`src/rtl/obi_atop_executor.sv`:
```
// OBI subordinate that executes atomic (atop) transactions on a plain memory port, one at a time.
// Optional LR/SC reservation support is compiled in with `define OBI_ATOP_EXECUTOR_LRSC_EN.
module obi_atop_executor #(
  parameter int unsigned AddrWidth = 32,
  parameter int unsigned DataWidth = 32,
  parameter int unsigned IdWidth   = 1
) (
  input  logic                   clk_i,
  input  logic                   rst_i,
  // OBI A channel
  input  logic                   req_i,
  output logic                   gnt_o,
  input  logic [AddrWidth-1:0]   addr_i,
  input  logic                   we_i,
  input  logic [DataWidth/8-1:0] be_i,
  input  logic [DataWidth-1:0]   wdata_i,
  input  logic [IdWidth-1:0]     aid_i,
  input  logic [5:0]             atop_i,
  // OBI R channel
  output logic                   rvalid_o,
  input  logic                   rready_i,
  output logic [DataWidth-1:0]   rdata_o,
  output logic [IdWidth-1:0]     rid_o,
  output logic                   err_o,
  // plain memory port
  output logic                   mem_req_o,
  input  logic                   mem_gnt_i,
  output logic [AddrWidth-1:0]   mem_addr_o,
  output logic                   mem_we_o,
  output logic [DataWidth/8-1:0] mem_be_o,
  output logic [DataWidth-1:0]   mem_wdata_o,
  input  logic                   mem_rvalid_i,
  input  logic [DataWidth-1:0]   mem_rdata_i
);

  localparam int unsigned BeWidth = DataWidth / 8;

  localparam logic [5:0] AtopNone = 6'h00;
  localparam logic [5:0] AtopAdd  = 6'h20;
  localparam logic [5:0] AtopSwap = 6'h21;
  localparam logic [5:0] AtopXor  = 6'h24;
  localparam logic [5:0] AtopOr   = 6'h28;
  localparam logic [5:0] AtopAnd  = 6'h2C;
  localparam logic [5:0] AtopMin  = 6'h30;
  localparam logic [5:0] AtopMax  = 6'h34;
  localparam logic [5:0] AtopMinu = 6'h38;
  localparam logic [5:0] AtopMaxu = 6'h3C;
`ifdef OBI_ATOP_EXECUTOR_LRSC_EN
  localparam logic [5:0] AtopLr   = 6'h22;
  localparam logic [5:0] AtopSc   = 6'h23;
`endif

  typedef enum logic [2:0] {IDLE, RD, RD_WAIT, WR, WR_WAIT, RESP} state_e;

  // What an accepted request turns into: which memory phase it starts with, or none at all.
  typedef enum logic [2:0] {K_RD, K_WR, K_AMO, K_SC_FAIL, K_ERR} kind_e;

  state_e               state_q;
  kind_e                kind;
  logic [5:0]           atop_q;
  logic [BeWidth-1:0]   be_q;
  logic [DataWidth-1:0] wdata_q;

  function automatic logic is_amo(input logic [5:0] op);
    case (op)
      AtopSwap, AtopAdd, AtopXor, AtopAnd, AtopOr,
      AtopMin, AtopMax, AtopMinu, AtopMaxu: return 1'b1;
      default:                              return 1'b0;
    endcase
  endfunction

  function automatic logic [DataWidth-1:0] amo_result(input logic [5:0]           op,
                                                      input logic [DataWidth-1:0] old_v,
                                                      input logic [DataWidth-1:0] operand);
    logic [DataWidth-1:0] res;
    res = operand;
    case (op)
      AtopAdd:  res = old_v + operand;
      AtopXor:  res = old_v ^ operand;
      AtopAnd:  res = old_v & operand;
      AtopOr:   res = old_v | operand;
      AtopMin:  res = ($signed(old_v) < $signed(operand)) ? old_v : operand;
      AtopMax:  res = ($signed(old_v) > $signed(operand)) ? old_v : operand;
      AtopMinu: res = (old_v < operand) ? old_v : operand;
      AtopMaxu: res = (old_v > operand) ? old_v : operand;
      default:  res = operand;
    endcase
    return res;
  endfunction

`ifdef OBI_ATOP_EXECUTOR_LRSC_EN
  logic                 resv_valid_q;
  logic [AddrWidth-3:0] resv_addr_q;
  logic                 resv_hit;

  assign resv_hit = resv_valid_q && (resv_addr_q == addr_i[AddrWidth-1:2]);
`endif

  // Reset is excluded so nothing is granted in the very cycle that abandons a transaction.
  assign gnt_o = req_i && (state_q == IDLE) && !rst_i;

  always_comb begin
    // NOTE: kind gets a default before any branch so no latch is inferred.
    kind = K_ERR;
    if (atop_i == AtopNone) begin
      kind = we_i ? K_WR : K_RD;
    end else if (is_amo(atop_i)) begin
      kind = K_AMO;
`ifdef OBI_ATOP_EXECUTOR_LRSC_EN
    end else if (atop_i == AtopLr) begin
      kind = K_RD;
    end else if (atop_i == AtopSc) begin
      kind = resv_hit ? K_WR : K_SC_FAIL;
`endif
    end
  end

  // NOTE: every register below uses non-blocking assignments so all of them sample pre-edge values.
  always_ff @(posedge clk_i) begin
    if (rst_i) begin
      state_q     <= IDLE;
      atop_q      <= '0;
      be_q        <= '0;
      wdata_q     <= '0;
      rvalid_o    <= 1'b0;
      rdata_o     <= '0;
      rid_o       <= '0;
      err_o       <= 1'b0;
      mem_req_o   <= 1'b0;
      mem_addr_o  <= '0;
      mem_we_o    <= 1'b0;
      mem_be_o    <= '0;
      mem_wdata_o <= '0;
`ifdef OBI_ATOP_EXECUTOR_LRSC_EN
      resv_valid_q <= 1'b0;
      resv_addr_q  <= '0;
`endif
    end else begin
      case (state_q)
        IDLE: begin
          if (gnt_o) begin
            atop_q      <= atop_i;
            be_q        <= be_i;
            wdata_q     <= wdata_i;
            rid_o       <= aid_i;
            err_o       <= (kind == K_ERR);
            rdata_o     <= (kind == K_SC_FAIL) ? {{(DataWidth-1){1'b0}}, 1'b1} : '0;
            mem_addr_o  <= addr_i;
            mem_we_o    <= (kind == K_WR);
            mem_be_o    <= (kind == K_WR) ? be_i : '1;
            mem_wdata_o <= (kind == K_WR) ? wdata_i : '0;
            case (kind)
              K_RD, K_AMO: begin
                state_q   <= RD;
                mem_req_o <= 1'b1;
              end
              K_WR: begin
                state_q   <= WR;
                mem_req_o <= 1'b1;
              end
              default: begin
                state_q  <= RESP;
                rvalid_o <= 1'b1;
              end
            endcase
`ifdef OBI_ATOP_EXECUTOR_LRSC_EN
            if (atop_i == AtopLr) begin
              resv_valid_q <= 1'b1;
              resv_addr_q  <= addr_i[AddrWidth-1:2];
            end else if (atop_i == AtopSc || ((kind == K_WR || kind == K_AMO) && resv_hit)) begin
              resv_valid_q <= 1'b0;
            end
`endif
          end
        end
        RD: begin
          if (mem_gnt_i) begin
            mem_req_o <= 1'b0;
            state_q   <= RD_WAIT;
          end
        end
        RD_WAIT: begin
          if (mem_rvalid_i) begin
            rdata_o <= mem_rdata_i;
            if (is_amo(atop_q)) begin
              // The old value is returned; the combined value goes back out in the write phase.
              state_q     <= WR;
              mem_req_o   <= 1'b1;
              mem_we_o    <= 1'b1;
              mem_be_o    <= be_q;
              mem_wdata_o <= amo_result(atop_q, mem_rdata_i, wdata_q);
            end else begin
              state_q  <= RESP;
              rvalid_o <= 1'b1;
            end
          end
        end
        WR: begin
          if (mem_gnt_i) begin
            mem_req_o <= 1'b0;
            mem_we_o  <= 1'b0;
            state_q   <= WR_WAIT;
          end
        end
        WR_WAIT: begin
          if (mem_rvalid_i) begin
            state_q  <= RESP;
            rvalid_o <= 1'b1;
          end
        end
        RESP: begin
          if (rready_i) begin
            rvalid_o <= 1'b0;
            state_q  <= IDLE;
          end
        end
        default: state_q <= IDLE;
      endcase
    end
  end

endmodule

```
`config.mk`:
```
export PLATFORM = ihp-sg13g2
export DESIGN_NAME = obi_atop_executor
export DESIGN_NICKNAME = d
export VERILOG_FILES = /design/src/rtl/obi_atop_executor.sv
export SDC_FILE = /design/constraint.sdc
export NUM_CORES = 1
export LEC_CHECK = 0
export ABC_CLOCK_PERIOD_IN_PS = 2000
export BUFFER_PORTS_ARGS = -buffer_cell sg13g2_buf_2
export CAP_MARGIN = 10
export CORE_ASPECT_RATIO = 1.1
export CORE_MARGIN = 20
export CORE_UTILIZATION = 33
export DETAILED_ROUTE_END_ITERATION = 7
export SYNTH_ARGS = -nofsm -noshare
export SYNTH_HDL_FRONTEND = slang
export SYNTH_SLANG_ARGS = --single-unit
```
`constraint.sdc`:
```
create_clock -name clk_i -period 2 [get_ports clk_i]
set_input_delay 0.2 -clock clk_i [delete_from_list [all_inputs] [get_ports clk_i]]
set_output_delay 0.2 -clock clk_i [all_outputs]
set_load 0.01 [all_outputs]
```
==> results.ini, run 1 <==
[clock_tree]
clock_path_buffers=3
cts.sinks=150
clkTransAtPathRegs_ps=30
worstSkewPairLatency_ps=380
cts_tree=built
cts_root_buf=buf_8
cts_buffers=49
cts-htree-levels=5

[grt]
grt_usage_pct=9.821
grt_max_degree=17
gr-total-overflow=0
grt_pass1_wl_um=98330
grt_antenna_before_repair=0
grt_pass1_vias=13770

[setup_path]
crit-reg2reg-launch=wdata_q[2]$_SDFFE_PP0P_
critPathMaxStageDelay_ps=250
worst_ep_required_time_ps=2260
crit_chain=a22oi_1 > o21ai_1 > a21o_2 > a221oi_1 > o21ai_1 > buf_2 > buf_1 > buf_8 > buf_2 > o21ai_1 > buf_1 > a21oi_2 > buf_1 > o21ai_1 > nand2_1 > a221oi_1 > o21ai_1
cp-start-kind=flip-flop
end_kind=flip-flop
crit_slowest_cell=a221oi_1
worstSetupPathType=reg2reg
crit_fanout=5
crit_top_cell=o21ai_1
r2r_slack_ps=-260
crit_arrival_ps=2520
r2r_end=mem_wdata_o[19]$_SDFFE_PP0P_
reg2regPathDepth=17

[synthesis]
ys_seq_elements=150
yosysSeqAreaShare_pct=34.71
ys.warnings.count=1
synth.avg_cell_area_um2=13.19
syn-cell-area_um2=21170
synth_cells=1605
dominantRegCellSynth=dfrbpq_1
yosysUniqueCellTypes=39

[timing]
fmax_mhz=442.2
fin_skew_ps=12.21
worstMarginPinSlew_ps=405.3
finalSetupTns_ps=-4824
worst_slack_ps=-261.5
fin_crit_ps=2261
rsz0062_at_grt=yes
setup_viol=32
drv_slew=0
slew_headroom_pct=83.83
finalCritPeriodShare_pct=113.1
drv_fanout=1
hold_violations=0

[finish]
layout-drive-gt1-share_pct=16.80
synthToLayoutAreaGrowth_pct=36.26
nNetsFinal=2457
n_antenna_cell=0

[routing]
routed_wl_um=65950
wire_per_inst_um=28.05
drcViolationCount=0
dr.pass1.iters=5
vias=13920
drt_iter0_markers=962
detail-route-antenna-nets=0
viasPerCell=5.919

[floorplan]
coreArea_um2=62850
die_w_um=281.5
die-area_um2=86050
pin_count=220
num_rows=69
n_tap_cell=0
start_util_pct=33.69
chipHeight_um=305.7

[placed_design]
port-buffer-count=219
place_hpwl_um=52260
gp_congestion=0.5713

[worst_hold_path]
min_from=wdata_i[1]
hold-path-endpoint=wdata_q[1]$_SDFFE_PP0P_
min_path_cells=3
holdCritPathClass=in2reg

[power]
total_power_uw=12470
ir_drop_mv=15.76
powerDensity_nw_per_um2=432.0
p_leak_uw=2.272

[status]
violations=fanout limit, setup timing
status=complete, but fails checks

[run]
cap_violations=0

-- how the worst max path moves through the flow --
| stage | from | to | slack [ps] | cells after the start |
|---|---|---|---|---|
| after floorplan | mem_rdata_i[2] | mem_wdata_o[28]$_SDFFE_PP0P_ | -30 | 15 |
| after global placement | mem_rdata_i[1] | mem_wdata_o[30]$_SDFFE_PP0P_ | -310 | 14 |
| after detailed placement | mem_rdata_i[1] | mem_wdata_o[21]$_SDFFE_PP0P_ | -370 | 13 |
| after CTS | wdata_q[2]$_SDFFE_PP0P_ | mem_wdata_o[21]$_SDFFE_PP0P_ | -190 | 12 |
| after global routing | wdata_q[2]$_SDFFE_PP0P_ | mem_wdata_o[21]$_SDFFE_PP0P_ | -470 | 13 |
| final | wdata_q[2]$_SDFFE_PP0P_ | mem_wdata_o[19]$_SDFFE_PP0P_ | -260 | 17 |
-- metal layers --
| metal | wire length [um] | track usage, % | vias up | share of wire, % |
|---|---|---|---|---|
| Metal1 | - | - | 7009 | - |
| Metal3 | 29640 | 15.78 | 556 | 45 |
| Metal2 | 32370 | 23.88 | 6344 | 49 |
| Metal4 | 3912 | 0.5676 | 6 | 5.9 |
| Metal5 | 19 | 0 | - | 0.029 |
-- kinds of logic after synthesis --
group,Yosys count,share of synthesized area [%]
muxes,11,0.9426
AOI/OAI and AO/OA,501,24.20
xor gates and xnor gates,53,3.633
and+or+nand+nor,659,26.63
other,1,0.03428
buffers and inverters,230,9.855
DFF,150,34.71
-- per-stage QoR --
stage          cell area [um2]  worst slack (ps)  std cells  hold slack (ps)  utilization, %
3_5_place_dp             25590            -366.3       2201            280.5           40.72
6_report                 28850            -261.5       2351            13.97           45.91
4_1_cts                  28510            -193.3       2335           0.2874           45.36
3_3_place_gp             25590            -311.2       2201            279.0           40.72
5_1_grt                  28850            -471.7       2351            1.490           45.91
2_1_floorplan            22270            -31.52       1754            275.3               -
-- cell usage in the layout, fill, tap and decap left out, drive strengths merged, types with 19 or more instances in the layout --
master / synthesis / routed
nor4: 24 / 24
a21oi: 163 / 163
dfrbpq: 150 / 150
dlygate4sd3: 0 / 62
a21o: 52 / 52
or2: 36 / 36
xnor2: 26 / 26
a22oi: 31 / 31
o21ai: 195 / 195
nor3: 58 / 58
nor2b: 19 / 19
nand2b: 93 / 93
nand3: 53 / 53
tiehi: 1 / 150
nor2: 109 / 109
buf: 180 / 705
xor2: 27 / 27
a221oi: 60 / 60
and2: 26 / 26
inv: 50 / 60
nand2: 203 / 203
-- area by class of cell --
| type | instances | area, um2 |
|---|---|---|
| clock buffers | 49 | 1504 |
| clock inverters | 10 | 54.43 |
| fillers | 3930 | 33990 |
| inverters | 50 | 272.2 |
| multi-input cells | 1224 | 12010 |
| flip-flops and latches | 150 | 7361 |
| tie cells | 150 | 1089 |
| repair buffers | 718 | 6561 |
-- registers in the layout (all words and copies together) (netlist names), 3 cells and up --
signal and cells:
wdata_q 32, state_q 3, mem_addr_o 32, rdata_o 32, be_q 4, mem_be_o 4
mem_wdata_o 32, atop_q 6
-- Yosys cell counts (3+ instances only) --
library cell  number  share of area (%)
nand4_1           11               0.57
a22oi_1           31                1.6
nand3b_1           7               0.42
xnor2_1           26                1.8
buf_1            127                4.4
nor2_1           109                3.7
xor2_1            27                1.9
or2_2              4               0.21
or4_1              3               0.21
mux2_1            11               0.94
nand2_1          200                6.9
buf_4             13               0.89
inv_1             50                1.3
nand2b_1          92                3.9
and2_1            26                1.1
nor2b_1           19               0.81
nor4_1            23                1.2
buf_2             18               0.77
a221oi_1          60                4.1
or3_1              7               0.42
buf_8             21                2.3
a21o_1            50                3.0
nand3_1           53                2.3
a21oi_1          162                6.9
dfrbpq_1         150                 35
or2_1             32                1.4
nor3_1            56                2.4
o21ai_1          195                8.4
and3_1             6               0.36
nand2_2            3               0.15
and4_1             3               0.21
-- power by group --
part / total (uW) / switching (uW) / internal [uW]
clock network: 3530 / 1140 / 2390
registers: 4870 / 187 / 4680
logic: 4060 / 2420 / 1650
total: 12500 / 3740 / 8720
-- worst max-delay path, delay by kind of cell (launching register included) --
kind	cells	cell delay, ps
AND/OR/NAND/NOR	1	70
flip-flops	1	200
buffers and inverters	6	570
AO/OA/AOI/OAI	10	1300
-- what timing repair did --
action | CTS | global route
pin swaps | 92 | 55
hold endpoints to repair | 57 | 5
gates cloned | 0 | 0
gates resized for setup | 50 | 28
setup buffers | 20 | 15
hold buffers | 57 | 5
setup endpoints to repair | 32 | 32
(Power assumes the default switching activity.)
==> run 2: changes to the inputs <==
--- a/config.mk
+++ b/config.mk
@@ -12,6 +12,7 @@
 export CORE_MARGIN = 20
 export CORE_UTILIZATION = 33
 export DETAILED_ROUTE_END_ITERATION = 7
+export SKIP_CTS_REPAIR_TIMING = 1
 export SYNTH_ARGS = -nofsm -noshare
 export SYNTH_HDL_FRONTEND = slang
 export SYNTH_SLANG_ARGS = --single-unit
==> run 2 against run 1 <==
  * The flow still finishes with violations (fanout limit, setup timing)
  * Largest power group unchanged
  * First-iteration DRC count shrank 8.1%
  * Sequential share of layout area grew 0.068 points
  * Highest routed layer unchanged
  * Utilization shrank 0.12 points
  * Clock-buffer cell count is the same
  * Largest cell class unchanged
  * Final area shrank 0.26%
  * Critical endpoint is now mem_wdata_o[20]$_SDFFE_PP0P_
==> results.ini, run 2 (synthesis gave the netlist of run 1 again) <==
[finish]
layout_commonest_cell=buf_1
n_antenna_cell=0  ; unchanged
synthToLayoutAreaGrowth_pct=35.90
nNetsFinal=2458  ; +0.041%
finalNonFillerCells=2352  ; +0.043%
layout-drive-gt1-share_pct=16.28  ; -0.52 points
final_area_um2=28780  ; -0.26%
final_cell_mix=buf_1, buf_2, nand2_1

[worst_hold_path]
holdCritPathClass=in2reg
min_from=wdata_i[17]
hold-path-endpoint=wdata_q[17]$_SDFFE_PP0P_
min_path_cells=3  ; unchanged

[setup_path]
worstSetupPathType=reg2reg
crit-reg2reg-launch=wdata_q[16]$_SDFFE_PP0P_
r2r_end=mem_wdata_o[20]$_SDFFE_PP0P_
crit_arrival_ps=2530  ; about the same
worst_ep_required_time_ps=2240  ; -20 ps
crit_fanout=5  ; unchanged
end_kind=flip-flop
r2r_slack_ps=-280  ; -20 ps
reg2regPathDepth=18  ; +1
cp-start-kind=flip-flop

[placed_design]
place_hpwl_um=52260  ; unchanged
gp_congestion=0.5713  ; unchanged
dp_cells=2201  ; unchanged
port-buffer-count=219  ; unchanged
dpl_cell_area_um2=25590  ; unchanged

[routing]
drcViolationCount=0  ; unchanged
vias=13920  ; unchanged
dr.pass1.iters=5  ; unchanged
detail-route-antenna-nets=0  ; unchanged
wire_per_inst_um=27.95  ; -0.35%
routed_wl_um=65740  ; -0.31%
viasPerCell=5.916  ; about the same
drt_iter0_markers=884  ; -8.1%

[timing]
fmax_mhz=438.0  ; -0.96%
fin_crit_ps=2283  ; +21.86 ps
finalCritPeriodShare_pct=114.2  ; +1.1 points
rsz0062_at_grt=yes
hold_slack_ps=16.71  ; +2.739 ps
fin_skew_ps=9.093  ; -3.118 ps
setup_viol=32  ; unchanged
drv_slew=0  ; unchanged
worst_slack_ps=-283.4  ; -21.86 ps
drv_fanout=1  ; unchanged
worstMarginPinSlew_ps=416.0  ; +10.70 ps
hold_violations=0  ; unchanged
slew_headroom_pct=83.41  ; -0.43 points

[grt]
gr-total-overflow=0  ; unchanged
grt_usage_pct=9.561  ; -0.26 points
grt_max_degree=17  ; unchanged
grt_antenna_before_repair=0  ; unchanged
grt_pass1_vias=13420  ; -2.5%
grt_pass1_wl_um=95340  ; -3.0%

[floorplan]
chipHeight_um=305.7  ; unchanged
coreArea_um2=62850  ; unchanged
die_w_um=281.5  ; unchanged
die-area_um2=86050  ; unchanged
start_util_pct=33.69  ; unchanged
n_tap_cell=0  ; unchanged
num_rows=69  ; unchanged
pin_count=220  ; unchanged

[clock_tree]
cts-htree-levels=5  ; unchanged
cts_tree=built
clock_path_buffers=3  ; unchanged
worstSkewPairLatency_ps=380  ; about the same
cts.sinks=150  ; unchanged
cts_root_buf=buf_8
clkTransAtPathRegs_ps=30  ; about the same
cts_buffers=49  ; unchanged

[power]
p_leak_uw=2.275  ; +0.17%
ir_drop_mv=8.181  ; -48%
total_power_uw=12460  ; about the same
powerDensity_nw_per_um2=432.8  ; +0.18%

[run]
cap_violations=0  ; unchanged

[status]
violations=fanout limit, setup timing
status=complete, but fails checks

## run 2: worst max path at each step
stage / startpoint / end / slack [ps] / cells after the start
after global routing: wdata_q[2]$_SDFFE_PP0P_ / mem_wdata_o[28]$_SDFFE_PP0P_ / -410 / 13
final: wdata_q[16]$_SDFFE_PP0P_ / mem_wdata_o[20]$_SDFFE_PP0P_ / -280 / 18
after CTS: wdata_q[26]$_SDFFE_PP0P_ / mem_wdata_o[14]$_SDFFE_PP0P_ / -270 / 15
after global placement: mem_rdata_i[1] / mem_wdata_o[30]$_SDFFE_PP0P_ / -310 / 14
after floorplan: mem_rdata_i[2] / mem_wdata_o[28]$_SDFFE_PP0P_ / -30 / 15
after detailed placement: mem_rdata_i[1] / mem_wdata_o[21]$_SDFFE_PP0P_ / -370 / 13
## run 2: critical path, cell delays in order (launching register included)
cell      delay [ps]
dfrbpq_2         190
xor2_1           180
buf_1            110
nand4_1          120
buf_2            130
nand2b_1          90
a21o_1           120
o21ai_1          100
buf_2            120
buf_1             90
buf_8             80
buf_2             90
o21ai_1           90
nand2_1           70
a21oi_1           90
nor3_2           100
mux2_1           190
and4_1           100
o21ai_1          100
## run 2: layout make-up
class	instances	area, um2
Clock inverter	10	54.43
Multi-Input combinational cell	1224	11940
Tie cell	150	1089
Inverter	50	274.0
Sequential cell	150	7361
Fill cell	3936	34070
Clock buffer	49	1504
Timing Repair Buffer	719	6555
## run 2: stage by stage
stage | TNS, ps | utilization, % | setup WS [ps]
after floorplan | -51.86 | - | -31.52
after global placement | -6933 | 40.72 | -311.2
after detailed placement | -8448 | 40.72 | -366.3
after CTS | -6171 | 43.20 | -270.0
after global routing | -10060 | 45.79 | -413.2
final | -5796 | 45.79 | -283.4
## run 2: power breakdown
part | internal, uW | switching [uW] | total (uW)
Sequential | 4680 | 186 | 4870
Clock | 2390 | 1140 | 3530
Combinational | 1650 | 2410 | 4060
## run 2: per-layer routing
metal,track usage [%],up-vias,routed length (um)
Metal1,-,7009,-
Metal5,0,-,32
Metal4,0.3768,6,3798
Metal2,22.98,6317,32360
Metal3,15.70,583,29550
==> run 3: changes to the inputs <==
--- a/config.mk
+++ b/config.mk
@@ -12,6 +12,8 @@
 export CORE_MARGIN = 20
 export CORE_UTILIZATION = 33
 export DETAILED_ROUTE_END_ITERATION = 7
+export RECOVER_POWER = 100
+export REMOVE_ABC_BUFFERS = 1
 export SKIP_CTS_REPAIR_TIMING = 1
 export SYNTH_ARGS = -nofsm -noshare
 export SYNTH_HDL_FRONTEND = slang
==> run 3 against run 2 <==
  * The run still ends with fanout limit, setup timing unresolved
  * Register-to-register slack got worse by 130 ps
  * Setup slack got worse by 130 ps
  * Power fell by 0.38%
  * Fmax down 5.3%
  * Largest cell class unchanged
==> results.ini, run 3 (synthesis gave the netlist of run 1 again) <==
[timing]
hold_violations=0  ; unchanged
slew_headroom_pct=85.98  ; +2.6 points
drv_slew=0  ; unchanged
finalSetupTns_ps=-10920  ; -5125 ps
fin_skew_ps=9.831  ; +0.7382 ps
fin_crit_ps=2412  ; +128.5 ps
drv_fanout=1  ; unchanged
worst_slack_ps=-411.9  ; -128.5 ps
finalCritPeriodShare_pct=120.6  ; +6.4 points
worstMarginPinSlew_ps=351.6  ; -64.38 ps
setup_viol=32  ; unchanged
rsz0062_at_grt=yes
fmax_mhz=414.6  ; -5.3%

[placed_design]
place_hpwl_um=52090  ; -0.33%
dp_cells=2213  ; +0.55%
port-buffer-count=219  ; unchanged
gp_congestion=0.5558  ; -2.7%

[setup_path]
worst_ep_required_time_ps=2260  ; +20 ps
crit_fanout=5  ; unchanged
crit_arrival_ps=2680  ; +150 ps
r2r_slack_ps=-410  ; -130 ps
end_kind=flip-flop
cp-start-kind=flip-flop
r2r_end=mem_wdata_o[16]$_SDFFE_PP0P_
worstSetupPathType=reg2reg
crit-reg2reg-launch=wdata_q[26]$_SDFFE_PP0P_
reg2regPathDepth=14  ; -4
cp-startpoint=wdata_q[26]$_SDFFE_PP0P_
crit_end=mem_wdata_o[16]$_SDFFE_PP0P_

[grt]
grt_antenna_before_repair=0  ; unchanged
grt_max_degree=17  ; unchanged
gr-total-overflow=0  ; unchanged
grt_pass1_wl_um=95100  ; -0.26%
grt_usage_pct=9.535  ; -0.026 points
grt_pass1_vias=13520  ; +0.75%

[clock_tree]
clkTransAtPathRegs_ps=30  ; about the same
cts_buffers=49  ; unchanged
worstSkewPairLatency_ps=380  ; about the same
cts.sinks=150  ; unchanged
clock_path_buffers=3  ; unchanged
cts_tree=built
cts_root_buf=buf_8
cts-htree-levels=5  ; unchanged

[finish]
n_antenna_cell=0  ; unchanged
nNetsFinal=2493  ; +1.4%
layout_commonest_cell=buf_1
fillers=3989  ; +1.3%
synthToLayoutAreaGrowth_pct=35.67
finalNonFillerCells=2387  ; +1.5%
final_cell_mix=buf_1, nand2_1, o21ai_1
layout-drive-gt1-share_pct=10.93  ; -5.3 points

[routing]
drcViolationCount=0  ; unchanged
drt_iter0_markers=815  ; -7.8%
vias=13940  ; +0.17%
wire_per_inst_um=27.37  ; -2.1%
detail-route-antenna-nets=0  ; unchanged
routed_wl_um=65330  ; -0.62%
viasPerCell=5.839  ; -1.3%
wl_metal3_um=29340  ; -0.70%
routed-wl-metal4_um=3840  ; +1.1%
wl_metal2_um=32090  ; -0.83%
dr.pass1.iters=5  ; unchanged

[status]
status=complete, but fails checks
violations=fanout limit, setup timing

[floorplan]
n_tap_cell=0  ; unchanged
start_util_pct=33.69  ; unchanged
die_w_um=281.5  ; unchanged
die-area_um2=86050  ; unchanged
coreArea_um2=62850  ; unchanged
chipHeight_um=305.7  ; unchanged
num_rows=69  ; unchanged
pin_count=220  ; unchanged

[worst_hold_path]
holdCritPathClass=in2reg

[power]
total_power_uw=12410  ; -0.38%
ir_drop_mv=13.02  ; +59%
p_leak_uw=2.262  ; -0.58%
powerDensity_nw_per_um2=431.9  ; -0.21%

[run]
cap_violations=0  ; unchanged

## run 3: cell count changes in the layout (fill, tap and decap cells not counted), sizes merged
cell / delta
buf: +27
dlygate4sd3: +8
## run 3: worst min-delay path by stage
stage | start | endpoint | slack (ps) | depth (start not counted)
floorplan | rst_i | mem_wdata_o[5]$_SDFFE_PP0P_ | 250 | 1
global placement | mem_wdata_o[22]$_SDFFE_PP0P_ | mem_wdata_o[22]$_SDFFE_PP0P_ | 280 | 2
detailed placement | mem_wdata_o[23]$_SDFFE_PP0P_ | mem_wdata_o[23]$_SDFFE_PP0P_ | 280 | 2
CTS | addr_i[2] | mem_addr_o[2]$_SDFFE_PP0P_ | -60 | 3
global route | atop_i[2] | atop_q[2]$_SDFFE_PP0P_ | -2 | 2
finish | atop_i[3] | atop_q[3]$_SDFFE_PP0P_ | 30 | 2
## run 3: area by class of cell
type	count	area, um2	share of cell area (%)
multi-input cells	1224	11840	41.21
clock buffers	49	1504	5.236
repair buffers	754	6608	23.00
flip-flops and latches	150	7361	25.62
clock inverters	10	54.43	0.1895
inverters	50	272.2	0.9474
tie cells	150	1089	3.790
## run 3: critical path, cell delays in order, from the launching register on
cell and delay (ps):
dfrbpq_2 200, xor2_1 120, nor4_2 260, nand4_1 230, buf_2 140, nor4_2 170
a221oi_1 140, buf_1 100, a21o_1 140, nand3_1 80, nand2_2 190, buf_8 140
a221oi_1 150, a221oi_1 100, a21o_1 130
## run 3: metal layers
metal	up-vias	GRT usage (%)	share of wire (%)
Metal1	7068	-	-
Metal3	524	15.57	45
Metal4	7	0.9042	5.9
Metal2	6339	22.50	49
Metal5	-	0	0.092
## run 3: metrics by stage
stage | utilization (%) | cell area, um2 | setup WS [ps] | hold slack, ps
2_1_floorplan | - | 20440 | -3635 | 252.7
3_3_place_gp | 40.85 | 25670 | -653.1 | 275.2
3_5_place_dp | 40.85 | 25670 | -651.4 | 280.9
4_1_cts | 43.33 | 27230 | -584.2 | -55.74
5_1_grt | 45.71 | 28730 | -546.0 | -2.092
6_report | 45.71 | 28730 | -411.9 | 32.99
## run 3: where the power goes
| group | switching (uW) | internal [uW] | total (uW) |
|---|---|---|---|
| sequential | 206 | 4680 | 4890 |
| clock | 1150 | 2390 | 3540 |
| combinational | 2370 | 1610 | 3980 |
